--- config.mk ---
export PLATFORM = ihp-sg13g2
export DESIGN_NAME = falling_char_tracker
export DESIGN_NICKNAME = d
export VERILOG_FILES = /design/src/rtl/falling_char_tracker.sv
export SDC_FILE = /design/constraint.sdc
export NUM_CORES = 1
export LEC_CHECK = 0
export BUFFER_PORTS_ARGS = -buffer_cell sg13g2_buf_2
export CORE_ASPECT_RATIO = 0.5
export CORE_MARGIN = 20
export CORE_UTILIZATION = 30
export DETAILED_ROUTE_END_ITERATION = 10
export GPL_ROUTABILITY_DRIVEN = 0
export PLACE_DENSITY = 0.49
export REMOVE_ABC_BUFFERS = 1
export SLEW_MARGIN = 20
export SYNTH_ARGS = -nofsm -noshare
export SYNTH_HDL_FRONTEND = slang
export SYNTH_SLANG_ARGS = --single-unit
--- constraint.sdc ---
create_clock -name clk -period 2.9 [get_ports clk]
set_input_delay 0.145 -clock clk [delete_from_list [all_inputs] [get_ports clk]]
set_output_delay 0.145 -clock clk [all_outputs]
set_load 0.05 [all_outputs]
--- src/rtl/falling_char_tracker.sv ---
// Slot table for a falling-character typing game: periodic spawns, per-tick falling,
// key matching against on-screen characters, and registered score/miss/game-over.
module falling_char_tracker #(
  parameter int         SLOTS        = 8,
  parameter logic [8:0] X_LIMIT      = 9'd470,
  parameter int         SPAWN_PERIOD = 60,
  parameter int         MISS_MAX     = 10
) (
  input  logic        clk,
  input  logic        rst,
  input  logic        tick,
  input  logic [7:0]  gen_ch,
  input  logic [2:0]  gen_speed,
  input  logic [8:0]  gen_x,
  input  logic [9:0]  gen_y,
  input  logic        key_valid,
  input  logic [7:0]  key_ch,
  input  logic [2:0]  rd_idx,
  output logic        rd_active,
  output logic [7:0]  rd_ch,
  output logic [8:0]  rd_x,
  output logic [9:0]  rd_y,
  output logic [15:0] score,
  output logic [7:0]  miss,
  output logic        game_over
);

  localparam int CNT_W = (SPAWN_PERIOD > 1) ? $clog2(SPAWN_PERIOD) : 1;
  localparam logic [CNT_W-1:0] CNT_LAST = CNT_W'(SPAWN_PERIOD - 1);

  logic       active_q [SLOTS];
  logic [7:0] ch_q     [SLOTS];
  logic [2:0] speed_q  [SLOTS];
  logic [8:0] x_q      [SLOTS];
  logic [9:0] y_q      [SLOTS];

  logic       active_n [SLOTS];
  logic [7:0] ch_n     [SLOTS];
  logic [2:0] speed_n  [SLOTS];
  logic [8:0] x_n      [SLOTS];
  logic [9:0] y_n      [SLOTS];

  logic [CNT_W-1:0] cnt_q, cnt_n;
  logic [15:0]      score_q, score_n;
  logic [7:0]       miss_q, miss_n;
  logic             game_over_q, game_over_n;

  logic       run, wrap;
  logic       hit_found, free_found, do_key, do_spawn;
  int         hit_idx, free_idx;
  logic [8:0] miss_count, miss_sum;

  // Key match and free-slot search both look at start-of-cycle state, so a slot
  // freed this cycle is never the spawn target.
  always_comb begin
    run        = tick && !game_over_q;
    wrap       = run && (cnt_q == CNT_LAST);
    hit_found  = 1'b0;
    hit_idx    = 0;
    free_found = 1'b0;
    free_idx   = 0;
    for (int i = 0; i < SLOTS; i++) begin
      if (!hit_found && active_q[i] && (ch_q[i] == key_ch)) begin
        hit_found = 1'b1;
        hit_idx   = i;
      end
      if (!free_found && !active_q[i]) begin
        free_found = 1'b1;
        free_idx   = i;
      end
    end
    do_key   = key_valid && !game_over_q && hit_found;
    do_spawn = wrap && free_found;
  end

  // A hit takes priority over movement/miss for the same slot.
  always_comb begin
    active_n   = active_q;
    ch_n       = ch_q;
    speed_n    = speed_q;
    x_n        = x_q;
    y_n        = y_q;
    miss_count = 9'd0;
    for (int i = 0; i < SLOTS; i++) begin
      if (do_key && (i == hit_idx)) begin
        active_n[i] = 1'b0;
      end else if (run && active_q[i]) begin
        if (({1'b0, x_q[i]} + {7'd0, speed_q[i]}) >= {1'b0, X_LIMIT}) begin
          active_n[i] = 1'b0;
          miss_count  = miss_count + 9'd1;
        end else begin
          x_n[i] = x_q[i] + {6'd0, speed_q[i]};
        end
      end
      if (do_spawn && (i == free_idx)) begin
        active_n[i] = 1'b1;
        ch_n[i]     = gen_ch;
        speed_n[i]  = gen_speed;
        x_n[i]      = gen_x;
        y_n[i]      = gen_y;
      end
    end
  end

  always_comb begin
    cnt_n = cnt_q;
    if (run) begin
      cnt_n = wrap ? '0 : cnt_q + CNT_W'(1);
    end
    score_n     = (do_key && (score_q != 16'hFFFF)) ? score_q + 16'd1 : score_q;
    miss_sum    = {1'b0, miss_q} + miss_count;
    miss_n      = (miss_sum > 9'd255) ? 8'hFF : miss_sum[7:0];
    game_over_n = game_over_q || (32'(miss_q) >= MISS_MAX);
  end

  always_ff @(posedge clk) begin
    if (rst) begin
      for (int i = 0; i < SLOTS; i++) begin
        active_q[i] <= 1'b0;
        ch_q[i]     <= '0;
        speed_q[i]  <= '0;
        x_q[i]      <= '0;
        y_q[i]      <= '0;
      end
      cnt_q       <= '0;
      score_q     <= '0;
      miss_q      <= '0;
      game_over_q <= 1'b0;
    end else begin
      active_q    <= active_n;
      ch_q        <= ch_n;
      speed_q     <= speed_n;
      x_q         <= x_n;
      y_q         <= y_n;
      cnt_q       <= cnt_n;
      score_q     <= score_n;
      miss_q      <= miss_n;
      game_over_q <= game_over_n;
    end
  end

  // Indices beyond the slot table read back as an empty slot.
  always_comb begin
    rd_active = 1'b0;
    rd_ch     = '0;
    rd_x      = '0;
    rd_y      = '0;
    for (int i = 0; i < SLOTS; i++) begin
      if (32'(rd_idx) == i) begin
        rd_active = active_q[i];
        rd_ch     = ch_q[i];
        rd_x      = x_q[i];
        rd_y      = y_q[i];
      end
    end
  end

  assign score     = score_q;
  assign miss      = miss_q;
  assign game_over = game_over_q;

endmodule

Yosys cells after proc, flatten, opt, wreduce, memory -nomap -nowiden. Index checks and enable logic that the tools add are counted.

Register bits: 279. Bits in latches: 0. RAM bits: 0. ROM bits: 0. Input port bits: 45. Output and inout bits: 53. Logic and storage cells: 396. Memories: 0.

Add/sub/neg operators: 26. Multiply operators: 0. Divide/modulo/power cells: 0. Magnitude comparators: 10. Equality and inequality tests: 47. Shifts and indexed selects: 0. Mux-type cells: 152. Bitwise gates (word level): 0. Reductions and logical operators: 117.

Operators with widths (number): two-way mux 9 bit (61); two-way mux 32 bit (12); == test 4 x 32 -> 1 bit, first input constant (8); == test 3 x 32 -> 1 bit, first input constant (4); adder 9 x 3 -> 10 bit (8); >= comparator 10 x 9 -> 1 bit, second input constant (8); two-way mux 10 bit (8); adder 9 x 3 -> 9 bit (8); two-way mux 8 bit (9); == test 2 x 32 -> 1 bit, first input constant (2); == test 8 bit (8); logical NOT 32 bit (2); adder 9 x 1 -> 9 bit, second input constant (7); two-way mux 1 bit (61); logical AND 1 bit (52); nonzero test 3 bit (16); inequality test 2 x 1 -> 1 bit, second input constant (16); AND reduction 3 bit (8); logical NOT 1 bit (21); adder 16 x 1 -> 16 bit, second input constant (1); inequality test 16 bit, second input constant (1); AND reduction 2 bit (8); nonzero test 2 bit (8); == test 3 bit, second input constant (4); 10 further kinds (11).

Longest topological paths before layout. Gate-level depths: netlist of the first run.

Word-level depth: 65. Depth in mapped cells: 21. Depth with buffers taken out: 14.

Worst setup path after synthesis of the first run. Ideal clock, no wire load.

Path type: register to register. Start: register speed_q[9] (netlist name). End: register miss_q[5], in the netlist miss[5]. Library setup time: 0.138 ns. Data arrival time: 2.395 ns. Path slack: 0.367 ns. Stages on the path, launching flop included: 21. Clock period less this slack: 2.533 ns. Path through: dfrbpq_1 buf_8 a22oi_1 o21ai_1 nand3_1 a21oi_2 and4_1 buf_2 nand4_1 buf_4 a21o_1 a221oi_1 a21oi_2 or3_1 buf_4 o21ai_1 buf_2 a21o_1 buf_4 nand4_1 a221oi_1.

Cells in the longest elaborated chain, start to end: 20.

RTL lines: from (decl) (line 33) `logic [2:0] speed_q [SLOTS];`; from (signal assigned) (line 132) `speed_q <= speed_n;`; adder 9 x 3 -> 10 bit (*) (line 88) `if (({1'b0, x_q[i]} + {7'd0, speed_q[i]}) >= {1'b0, X_LIMIT}) begin`; >= comparator 10 x 9 -> 1 bit (*) (line 88); two-way mux 9 bit (*) (line 88); two-way mux 9 bit (*) (line 87) `end else if (run && active_q[i]) begin`; two-way mux 9 bit (*) (line 85) `if (do_key && (i == hit_idx)) begin`; adder 9 x 1 -> 9 bit (line 90) `miss_count = miss_count + 9'd1;`; two-way mux 9 bit (line 88); two-way mux 9 bit (line 87); [4 not listed]; two-way mux 9 bit (*) (line 85); adder 9 x 1 -> 9 bit (line 90); two-way mux 9 bit (line 88); two-way mux 9 bit (line 87); two-way mux 9 bit (*) (line 85); adder 8 x 9 -> 9 bit (*) (line 111) `miss_sum = {1'b0, miss_q} + miss_count;`; > comparator 9 x 8 -> 1 bit (line 112) `miss_n = (miss_sum > 9'd255) ? 8'hFF : miss_sum[7:0];`; two-way mux 8 bit (*) (line 112); to (signal assigned) (line 137) `miss_q <= miss_n;`; to (decl) (line 45) `logic [7:0] miss_q, miss_n;`.

Every way passes the cells marked *; elsewhere a longest branch is shown, timed or not. A chain may end at the register's enable or synchronous reset.

Worst setup path in the final report of the first run.
Start: register ch_q[35] (netlist name). End: register miss_q[3], in the netlist miss[3].

Cells in the longest elaborated chain, start to end: 53. Elaborated cells on any way between the ends: 73.

RTL lines: from (decl) (line 32) `logic [7:0] ch_q [SLOTS];`; from (signal assigned) (line 131) `ch_q <= ch_n;`; == test 8 bit (*) (line 63) `if (!hit_found && active_q[i] && (ch_q[i] == key_ch)) begin`; logical AND 1 bit (*) (line 63); two-way mux 1 bit (line 63); logical NOT 1 bit (line 63); logical AND 1 bit (2 in a row) (line 63); two-way mux 1 bit (line 63); logical NOT 1 bit (line 63); logical AND 1 bit (2 in a row) (line 63); [35 not listed]; two-way mux 9 bit (line 85); adder 9 x 1 -> 9 bit (line 90); two-way mux 9 bit (line 88); two-way mux 9 bit (line 87); two-way mux 9 bit (*) (line 85); adder 8 x 9 -> 9 bit (*) (line 111); > comparator 9 x 8 -> 1 bit (line 112); two-way mux 8 bit (*) (line 112).

Marks and branches as above.

==> results.toml, run 1 <==
[run_status]
status = "finished, final reports clean"

[global_routing]
grt_pass1_vias = 16600
grt_pass1_wl_um = 125000
grt_usage_pct = 7.83
antenna_found_initial = 0
grt_max_degree = 9
grt-ovfl-total = 0

[clock_network]
cts-hold-fix-buffers = 0
numCtsBuffers = 44
ctsHtreeMaxLevel = 3
ctsLongestPathBuffers = 3
clkLatencyLatePin_ns = 0.28
cts.sinks = 279
cts_tree = "built"
cts_root_buffer = "buf_16"
cts.clk_slew.worst_paths_ns = 0.03

[power]
clkPwrFrac_pct = 40.7
p_switching_w = 0.00149
pwr-share-comb_pct = 2.8
irDropWorstVdd_v = 0.0104
switching_share_pct = 16.2
powerDensity_nw_per_um2 = 250
p_leak_nw = 4410
p_total_w = 0.00923
p_int_w = 0.00773
power_frac_seq_pct = 56.6

[finish]
fin_cells = 2687
final_cell_mix = "nand2_1 (453), tiehi (279), dfrbpq_1 (272), buf_1 (249), a21oi_1 (221)"
drive_above_1_share_pct = 8.60
nets = 2728
finish.utilization_pct = 35.0
diodes = 0
final_common_cell = "nand2_1"
syn_to_final_growth_pct = 13.6

[sta]
max_slew_margin_pct = 68.0
slew_viol_final = 0
period_needed_ns = 2.82
setup_viol = 0
max_freq_mhz = 355
clock-skew-final_ns = 0.00710
hold_slack_ns = 0.101
drv_fanout = 0
rsz0062_at_grt = "yes"
tightest_slew_ns = 0.803
timing.final.crit_share_pct = 97.1
hold_viol = 0

[floorplanning]
io_pins = 98
initial_core_util_pct = 30.8
coreArea_um2 = 105000
rows = 60
tapCellCount = 0
fp.dieH_um = 273
fp.dieArea_um2 = 138000
die_w_um = 506

[synth]
syn_area_per_cell_um2 = 14.1
synthDistinctLibCells = 39
ys_seq_area_share_pct = 42.0
synth_top_area_share_pct = 42.0
yosys_warnings = 1
synth_area_leaders = "dfrbpq_1 (42%), nand2_1 (10%), a21oi_1 (6.2%), a22oi_1 (6.0%), buf_1 (6.0%)"
synth-seq-cells = 279
synth_top_flop_cell = "dfrbpq_1"
synth_area_leader_cell = "dfrbpq_1"
syn_inst = 2311
syn_area_um2 = 32500

[routing]
wl_metal3_um = 42300
viasPerCell = 6.08
drtIter0Drc = 787
maxUsedRoutingLayer = "Metal4"
wl_metal4_um = 2120
wire_per_inst_um = 31.8
wl_metal2_um = 41000
drcViolationCount = 0
vias = 16300
drt_first_pass_iters = 5
routed_wl_um = 85400
antenna_left = 0

[job]
max_cap_violations = 0

[setup_path]
arrival_ns = 2.98
crit_fanout = 6
crit_type = "flop to flop"
crit_path_end_kind = "flop"
r2r_slack_ns = 0.08
required_ns = 3.06
startpoint_type = "flop"

[place]
io_buffers = 97
dp.final_hpwl_um = 66200
dpl.cell_count = 2601

[hold_path]
hold_path_class = "input pin to flop"
-- power by group through the flow --
stage / Combinational, W / Sequential, W / Clock, W
finish: 0.000255 / 0.00522 / 0.00375
floorplan: 0.0000835 / 0.00526 / 0
CTS: 0.000252 / 0.00522 / 0.00379
global route: 0.000285 / 0.00522 / 0.00394
detailed placement: 0.000251 / 0.00526 / 0
global placement: 0.000252 / 0.00526 / 0
-- metrics by stage --
step	TNS, ns	setup WS, ns	cell area [µm²]
floorplan	-98.34	-1.03	31500
global placement	0	0.126	34400
detailed placement	0	0.0808	34400
CTS	0	0.0729	36600
global route	-0.0669	-0.0458	36900
finish	0	0.0840	36900
-- critical path, cell delays in order (launching register included) --
cell      delay (ns)
dfrbpq_1        0.22
xor2_1          0.13
nor4_1          0.26
and4_1          0.25
nor2_1          0.06
nand3_1         0.12
nand4_1         0.19
buf_2           0.15
buf_1           0.09
and2_1          0.08
a221oi_1        0.18
a21oi_2         0.11
nor3_2          0.13
buf_2           0.13
buf_1           0.08
xnor2_1         0.09
a22oi_1         0.13
a221oi_1        0.17
a21o_1          0.13
-- final timing paths --
| kind | endpoint | cells past startpoint | startpoint |
|---|---|---|---|
| hold reg to reg | y_q[39] | 2 | y_q[39] |
| setup / recovery | miss[3] | 18 | ch_q[35] |
| hold / removal | y_q[71] | 3 | gen_y[1] |
| setup reg to reg | miss[3] | 18 | ch_q[35] |
-- cell type report --
| type | count | area, µm² |
|---|---|---|
| Fill cell | 6987 | 68600 |
| Multi-Input combinational cell | 1655 | 15600 |
| Sequential cell | 279 | 13700 |
| Timing Repair Buffer | 385 | 3160 |
| Clock buffer | 49 | 2220 |
| Tie cell | 279 | 2020 |
| Inverter | 39 | 212 |
| Clock inverter | 1 | 5.44 |
-- Yosys cell counts (all sizes together) (25+ instances only) --
cell type,instances
dfrbpq,279
nand2,461
a21oi,229
buf,337
nand4,54
nand3,50
inv,39
xnor2,64
nor3,43
a22oi,180
a21o,25
nor2,157
and2,64
o21ai,137
xor2,63
-- layer usage --
layer	vias to the layer above	global-route usage, %
Metal3	272	14.2
Metal4	0	0.178
Metal2	7585	17.3
Metal1	8469	-
Metal5	-	0
-- kinds of logic after synthesis --
family,Yosys count,share of synthesized area [%]
other,1,0.0223
xor gates and xnor gates,127,5.67
muxes,5,0.279
AOI/OAI and AO/OA,586,18.0
and+or+nand+nor,937,24.0
buffers and inverters,376,10.0
DFF,279,42.0
-- flip-flops by register name, summed over array words and instances (netlist names) --
register   flops
ch_q          64
speed_q       24
game_over      1
cnt_q          6
miss           8
x_q           72
active_q       8
score         16
y_q           80
-- what timing repair did --
action	CTS	global route
setup buffers	0	36
setup endpoints to repair	0	8
gates resized for setup	0	26
(Power assumes the default switching activity.)
==> run 2, diff against run 1 <==
Settings changed: BUFFER_PORTS_ARGS -buffer_cell sg13g2_buf_2 to default, CAP_MARGIN from default to 20, DONT_BUFFER_PORTS from default to 1, PLACE_DENSITY 0.49 to 0.48.
==> run 2 against run 1 <==
The run now ends with hold timing unresolved; sequential share of layout area rose by 0.51 points; critical path type unchanged; first-iteration DRC count down 7.9%; maximum frequency grew 4.8%; core utilization is 0.46 points lower; die area unchanged; critical path depth fell by 2.
==> results.toml, run 2 (synthesis results as in run 1) <==
[place]
io_buffers = 0
dp.final_hpwl_um = 61800

[routing]
drtIter0Drc = 725
wire_per_inst_um = 32.3
routed_wl_um = 83200
antenna_left = 0
wl_metal4_um = 1870
wl_metal3_um = 41200
vias = 15900
viasPerCell = 6.18
wl_metal2_um = 40100
drt_first_pass_iters = 5
drcViolationCount = 0

[run_status]
status = "finished, violations left"
failed_checks = "hold timing"

[floorplanning]
io_pins = 98
fp.dieH_um = 273
initial_core_util_pct = 30.8
rows = 60
tapCellCount = 0
fp.dieArea_um2 = 138000
die_w_um = 506
coreArea_um2 = 105000

[clock_network]
cts.sinks = 279
numCtsBuffers = 44
cts.clk_slew.worst_paths_ns = 0.03
cts_tree = "built"
clkLatencyLatePin_ns = 0.28
ctsLongestPathBuffers = 3
cts_root_buffer = "buf_16"
ctsHtreeMaxLevel = 3

[finish]
largestRegisters = "y_q x80, x_q x72, ch_q x64"
final_cell_mix = "nand2_1 (456), tiehi (279), dfrbpq_1 (269), a21oi_1 (221), a22oi_1 (180)"
drive_above_1_share_pct = 6.37
diodes = 0
regMostFlops = "y_q"
final_common_cell = "nand2_1"
nets = 2615
ff_latch_area_um2 = 13700
largest_reg_flops = 80
fillers = 6966
finish.utilization_pct = 34.5
syn_to_final_growth_pct = 12.1
multi_input_area_um2 = 15600

[sta]
timing.final.crit_share_pct = 92.7
period_needed_ns = 2.69
tightest_slew_ns = 0.849
clock-skew-final_ns = 0.00626
slew_viol_final = 0
drv_fanout = 0
hold_viol = 38
hold_slack_ns = -0.0330
max_freq_mhz = 372
max_slew_margin_pct = 66.1
setup_viol = 0

[power]
p_total_w = 0.00916
p_leak_nw = 4450
irDropWorstVdd_v = 0.0121
powerDensity_nw_per_um2 = 251

[setup_path]
r2r_slack_ns = 0.21
crit_type = "flop to flop"
crit_fanout = 8
arrival_ns = 2.85
crit_path_end_kind = "flop"
startpoint_type = "flop"
required_ns = 3.06

[hold_path]
hold_path_class = "input pin to flop"

[global_routing]
grt_max_degree = 271
grt_pass1_vias = 16000
antenna_found_initial = 0
grt-ovfl-total = 0
grt_pass1_wl_um = 122000
grt_usage_pct = 7.67

[job]
max_cap_violations = 0
==> run 2: cell types whose count changed in the layout (fill, tap and decap cells not counted), moves of 8 or more <==
cell	change
buf_8	+13
dlygate4sd3_1	+24
buf_2	-87
buf_1	-71
buf_4	+8
==> run 2: area by class of cell <==
cell class                 instances  area share, %
inverter                          39          0.583
clock buffer                      49           6.10
tie                              279           5.56
clock inverter                     1         0.0149
multi-input combinational       1655           42.9
timing repair buffer             272           7.32
sequential                       279           37.6
==> run 2: worst max-delay path, cell delays in order, from the launching register on <==
cell and delay (ns):
dfrbpq_2 0.20, a22oi_1 0.11, o21ai_1 0.18, a221oi_1 0.14
o21ai_1 0.21, and4_2 0.26, nand4_1 0.12, buf_2 0.13
buf_1 0.09, a221oi_1 0.16, a21oi_2 0.11, or3_1 0.19
o21ai_1 0.13, a21o_2 0.18, buf_1 0.08, nand4_1 0.11
mux2_1 0.16
==> run 2: path summary, 6_finish.rpt <==
path,cells past startpoint,startpoint,to
min,1,rst,y_q[2]
min reg2reg,2,y_q[5],y_q[5]
max reg2reg,16,x_q[18],miss[6]
max,16,x_q[18],miss[6]
==> run 2: what timing repair did <==
item | 4_1_cts | 5_1_grt
hold endpoints to repair | 175 | 0
gates resized for setup | 0 | 21
setup buffers | 2 | 29
pin swaps | 1 | 37
hold buffers | 24 | 0
setup endpoints to repair | 2 | 8
==> run 2: routing by layer <==
metal | vias up | part of all wire [%] | GRT usage, %
Metal1 | 8241 | - | -
Metal2 | 7418 | 48 | 17.1
Metal3 | 239 | 50 | 13.8
Metal4 | 6 | 2.3 | 0.0582
Metal5 | - | 0.032 | 0
==> run 2: per-stage QoR <==
step | cell area (µm²) | std cells | setup WS [ns] | TNS (ns)
2_1_floorplan | 31500 | 2252 | -1.03 | -98.34
3_3_place_gp | 33500 | 2469 | 0.0680 | 0
3_5_place_dp | 33500 | 2469 | -0.0222 | -0.0222
4_1_cts | 36100 | 2545 | 0.0337 | 0
5_1_grt | 36400 | 2574 | -0.0177 | -0.0506
6_report | 36400 | 2574 | 0.213 | 0
==> run 2: where the power goes <==
group / total, W / switching, W / internal [W]
combinational: 0.000182 / 0.000135 / 0.0000467
sequential: 0.00522 / 0.00000127 / 0.00522
clock: 0.00376 / 0.00130 / 0.00246
total: 0.00916 / 0.00143 / 0.00772
